$ cat src/rtl/pdm_pkg.sv
// Shared types and helpers for the multi-channel PDM block.
// Output-stage state encoding and the accumulator full-scale value.
package pdm_pkg;

  typedef enum logic [1:0] {
    ST_OFF,
    ST_HI,
    ST_LO,
    ST_DEAD
  } st_t;

  function automatic logic [31:0] max_of(input int unsigned w);
    return (32'd1 << w) - 32'd1;
  endfunction

endpackage

$ cat src/rtl/pdm_chan.sv
// One PDM channel: duty register, first-order accumulator and
// a complementary output stage with dead-time insertion.
module pdm_chan
  import pdm_pkg::*;
#(
  parameter int WIDTH = 16,
  parameter int DEAD  = 2
) (
  input  logic             clk,
  input  logic             rst,
  input  logic             en,
  input  logic [WIDTH-1:0] duty_in,
  input  logic             duty_wr,
  output logic             pdm,
  output logic             pdm_n,
  output logic             busy
);

  localparam int DW = (DEAD > 0) ? $clog2(DEAD + 1) : 1;
  localparam logic [31:0] MAX32 = max_of(WIDTH);
  localparam logic [WIDTH-1:0] MAX = MAX32[WIDTH-1:0];
  localparam logic [DW-1:0] DLOAD = DW'(DEAD);
  localparam logic [DW-1:0] DONE = DW'(1);

  logic [WIDTH-1:0] duty_act;
  logic [WIDTH-1:0] acc;
  logic [WIDTH-1:0] acc_nxt;
  logic             raw;
  logic             sw;
  st_t              st;
  st_t              st_nxt;
  logic [DW-1:0]    dcnt;
  logic [DW-1:0]    dcnt_nxt;

  assign raw     = (duty_act >= acc);
  assign acc_nxt = acc + (raw ? MAX : '0) - duty_act;

  // Active duty register, loaded by the strobe independent of en.
  always_ff @(posedge clk or posedge rst) begin
    if (rst) begin
      duty_act <= '0;
    end else if (duty_wr) begin
      duty_act <= duty_in;
    end
  end

  // Accumulator, cleared and held while modulation is disabled.
  always_ff @(posedge clk or posedge rst) begin
    if (rst) begin
      acc <= '0;
    end else if (!en) begin
      acc <= '0;
    end else begin
      acc <= acc_nxt;
    end
  end

  // Does the driven side disagree with the modulator bit?
  always_comb begin
    sw = 1'b0;
    unique case (st)
      ST_OFF:  sw = 1'b1;
      ST_HI:   sw = !raw;
      ST_LO:   sw = raw;
      default: sw = 1'b0;
    endcase
  end

  // Next output-stage state; dead-time is skipped when DEAD is 0.
  always_comb begin
    st_nxt   = st;
    dcnt_nxt = dcnt;
    if (!en) begin
      st_nxt   = ST_OFF;
      dcnt_nxt = '0;
    end else if (st == ST_DEAD) begin
      if (dcnt == '0) begin
        st_nxt = raw ? ST_HI : ST_LO;
      end else begin
        dcnt_nxt = dcnt - DONE;
      end
    end else if (sw) begin
      if (DEAD == 0) begin
        st_nxt = raw ? ST_HI : ST_LO;
      end else begin
        st_nxt   = ST_DEAD;
        dcnt_nxt = DLOAD;
      end
    end
  end

  // State and outputs registered together so pins never glitch.
  always_ff @(posedge clk or posedge rst) begin
    if (rst) begin
      st    <= ST_OFF;
      dcnt  <= '0;
      pdm   <= 1'b0;
      pdm_n <= 1'b0;
      busy  <= 1'b0;
    end else begin
      st    <= st_nxt;
      dcnt  <= dcnt_nxt;
      pdm   <= (st_nxt == ST_HI);
      pdm_n <= (st_nxt == ST_LO);
      busy  <= (st_nxt == ST_DEAD);
    end
  end

endmodule

$ cat src/rtl/pdm_multi.sv
// Multi-channel PDM: CH independent channels sharing clock,
// reset and enable, each with its own duty slice and strobe.
module pdm_multi
  import pdm_pkg::*;
#(
  parameter int CH    = 4,
  parameter int WIDTH = 16,
  parameter int DEAD  = 2
) (
  input  logic                clk,
  input  logic                rst,
  input  logic                en,
  input  logic [CH*WIDTH-1:0] duty_in,
  input  logic [CH-1:0]       duty_wr,
  output logic [CH-1:0]       pdm,
  output logic [CH-1:0]       pdm_n,
  output logic [CH-1:0]       busy
);

  for (genvar k = 0; k < CH; k++) begin : g_ch
    pdm_chan #(
      .WIDTH(WIDTH),
      .DEAD (DEAD)
    ) u_chan (
      .clk    (clk),
      .rst    (rst),
      .en     (en),
      .duty_in(duty_in[k*WIDTH +: WIDTH]),
      .duty_wr(duty_wr[k]),
      .pdm    (pdm[k]),
      .pdm_n  (pdm_n[k]),
      .busy   (busy[k])
    );
  end

endmodule

$ cat config.mk
export PLATFORM = ihp-sg13g2
export DESIGN_NAME = pdm_multi
export DESIGN_NICKNAME = d
export VERILOG_FILES = /design/src/rtl/pdm_pkg.sv /design/src/rtl/pdm_chan.sv /design/src/rtl/pdm_multi.sv
export SDC_FILE = /design/constraint.sdc
export NUM_CORES = 1
export LEC_CHECK = 0
export ABC_AREA = 1
export BUFFER_PORTS_ARGS = -buffer_cell sg13g2_buf_1
export CAP_MARGIN = 10
export CELL_PAD_IN_SITES_DETAIL_PLACEMENT = 1
export CELL_PAD_IN_SITES_GLOBAL_PLACEMENT = 2
export CORE_MARGIN = 20
export CORE_UTILIZATION = 35
export CTS_BUF_LIST = sg13g2_buf_8 sg13g2_buf_16
export CTS_CLUSTER_SIZE = 5
export DETAILED_ROUTE_END_ITERATION = 8
export PLACE_DENSITY_LB_ADDON = 0.1
export SLEW_MARGIN = 20
export SYNTH_ARGS = -nofsm -noshare
export SYNTH_HDL_FRONTEND = slang
export SYNTH_HIERARCHICAL = 1
export SYNTH_SLANG_ARGS = --single-unit
$ cat constraint.sdc
create_clock -name clk -period 2 [get_ports clk]
set_input_delay 0.2 -clock clk [delete_from_list [all_inputs] [get_ports clk]]
set_output_delay 0.2 -clock clk [all_outputs]
set_load 0.05 [all_outputs]
==> out/results.tsv <==
metric	value	unit
area_delta_synth_final	41.0	%
first_global_vias	12322	
fillers	4031	
fin_ws	-480	ps
holdWs	26.0	ps
antenna_found_initial	0	
cap_viol_max_count	0	
crit_type	reg2reg	
htreeDepth	5	
clock_path_buffers	3	
drv_fanout	1	
outcome	finished, violations left	
start_util	0.355	
diodes	0	
syn_area	19100	µm²
synthMuxAreaShare	0.0143	
yosysTopAreaCell	dfrbpq_1	
synth_cells	1427	
clk_pin_slew_worst_paths	30	ps
cp_max_fo	5	
synth_area_per_cell	13.4	µm²
wl_metal4	367	µm
seq_area_frac_synth	0.401	
numCtsBuffers	49	
drive_gt1_frac	0.172	
yosysWarnings	7	
dp_hpwl	33.7	mm
fmax	0.403	GHz
coreArea	53700	µm²
io_buffers	82	
synthSimpleGateAreaFrac	0.326	
min_period	2480	ps
synthXorXnorAreaFrac	0.0617	
die-area	74700	µm²
cts_tree	built	
skew	8.02	ps
final.period_utilization	1.24	
root_buffer	buf_8	
worst_pin_slew	276	ps
grt_usage	0.0827	
clk_latency	380	ps
first_iter_violations	330	
fin_tns_setup	-13310	ps
taps	0	
vias	11141	
grt_pass1_wl	74.8	mm
final_nets	2262	
slowest_delay	190	ps
drc	0	
grt_overflow_total	0	
synth_seq_cells	156	
crit_family	simple AND/OR/NAND/NOR gates	
synth_comb_area_leader	simple AND/OR/NAND/NOR gates	
drt_pass1_iterations	4	
required	2260	ps
synth.area.top_cells	dfrbpq_1 (40%), nor2_1 (7.2%), o21ai_1 (6.8%)	
cts_sinks	156	
start_kind	flop	
die_w	273	µm
slew_violations	0	
instances_no_fill	2197	
synth_top_area_frac	0.401	
die_y	273	µm
min_path_type	in2reg	
final_hold_viol_count	0	
finalWirelength	45.6	mm
maxSlewHeadroom	0.890	
synth_compound_area_frac	0.130	
gp_congestion	0.487	
failed_checks	max-fanout violations, negative setup slack	
slowest_stage	dfrbpq_2	
rsz0062_at_grt	true	
place_inst	1971	
wl_metal3	18.2	mm
crit_top_cell	nand2_2	
critPathBufInv	3	
avgRoutedWirePerCell	20.7	µm
cp-end-kind	flop	
io_pins	83	
arrival	2740	ps
via_per_inst	5.07	
syn_nets	1498	
wl_metal2	27.0	mm
ant_nets	0	
num_rows	61	
finalSetupViolations	43	
synth.distinct_cells	31	
grt_max_degree	17	
## sequential cells by signal, summed over array words and instances (netlist names)
signal and cells:
g_ch.u_chan/st 8, g_ch.u_chan/dcnt 8, g_ch.u_chan/busy 4, g_ch.u_chan/duty_act 64
g_ch.u_chan/pdm 4, g_ch.u_chan/pdm_n 4, g_ch.u_chan/acc 64
## metrics by stage
| step | worst slack, ps | instance area [µm²] | utilization |
|---|---|---|---|
| detailed placement | -472 | 23100 | 0.430 |
| CTS | -414 | 26700 | 0.498 |
| global route | -705 | 26900 | 0.500 |
| finish | -480 | 26900 | 0.500 |
| floorplan | -129 | 19100 | - |
| global placement | -432 | 23100 | 0.430 |
## worst register-to-register path: cells and delay by family (launching register included)
| family | cells | stage delay [ps] |
|---|---|---|
| AND/OR/NAND/NOR | 29 | 1610 |
| XOR/XNOR | 2 | 320 |
| flip-flops | 1 | 190 |
| buffers and inverters | 3 | 220 |
## repair_timing
item | CTS | global route
hold buffers | 59 | 0
hold endpoints to repair | 59 | 0
setup buffers | 153 | 53
gates resized for setup | 35 | 83
setup endpoints to repair | 42 | 62
pin swaps | 31 | 56
## area by class of cell
type / count / area (µm²) / share of cell area
Multi-Input combinational cell: 1072 / 10400 / 0.386
Sequential cell: 156 / 7670 / 0.286
Timing Repair Buffer: 744 / 6270 / 0.234
Clock buffer: 49 / 1500 / 0.0560
Inverter: 168 / 987 / 0.0368
Clock inverter: 8 / 43.5 / 0.00162
## routing by layer
layer,up-vias,share of wire,global-route usage
Metal1,6205,-,-
Metal3,80,0.40,0.123
Metal2,4856,0.59,0.217
Metal5,-,0,0
Metal4,0,0.0081,0.000869
## worst paths after layout
path / endpoint / cells past startpoint / slack, ps / startpoint
max in group asynchronous: g_ch[3].u_chan/duty_act[11] / 4 / 1230 / rst
hold / removal: g_ch[0].u_chan/duty_act[2] / 2 / 30 / duty_wr[0]
setup reg to reg: g_ch[0].u_chan/acc[14] / 34 / -480 / g_ch[0].u_chan/acc[2]
setup / recovery: g_ch[0].u_chan/acc[14] / 34 / -480 / g_ch[0].u_chan/acc[2]
hold reg to reg: g_ch[1].u_chan/dcnt[1] / 2 / 320 / g_ch[1].u_chan/dcnt[1]
min in group asynchronous: g_ch[1].u_chan/pdm_n / 2 / 300 / rst
## logic make-up after synthesis
kind of cell	after synthesis
and+or+nand+nor	710
AOI/OAI and AO/OA	266
buffers and inverters	199
DFF	156
xor gates and xnor gates	81
muxes	15
## cells in the mapped netlist
cell,instances
nor2b_2,6
nor4_2,4
mux2_1,15
inv_1,141
nand3_1,40
nor2_2,29
nor2b_1,71
or2_1,10
nand2_1,173
a21oi_1,106
and2_2,3
buf_4,4
buf_8,3
dfrbpq_1,156
inv_4,4
xnor2_1,63
buf_2,4
nand2b_2,5
nand3b_1,4
a22oi_1,5
and2_1,7
xor2_1,18
nand2b_1,23
nor2_1,188
a21o_1,13
nor3_1,21
o21ai_1,142
buf_1,20
nand2_2,117
inv_2,23
and3_1,9
## cells in the final DEF, fill, tap and decap left out, types with 18 or more instances in the layout
cell           count
nand2_1          149
nor2b_1           65
xnor2_1           63
inv_1            144
o21ai_1          142
dfrbpq_1         140
buf_2             36
a21oi_1          102
dlygate4sd3_1     59
nand2b_1          23
nand2_2          141
nor2_2            49
nand3_1           40
inv_2             28
buf_8             48
nor2_1           168
buf_1            630
xor2_1            18
Power is not shown: default switching activity piles up to over one toggle a cycle in this logic, so the estimate is an artifact.
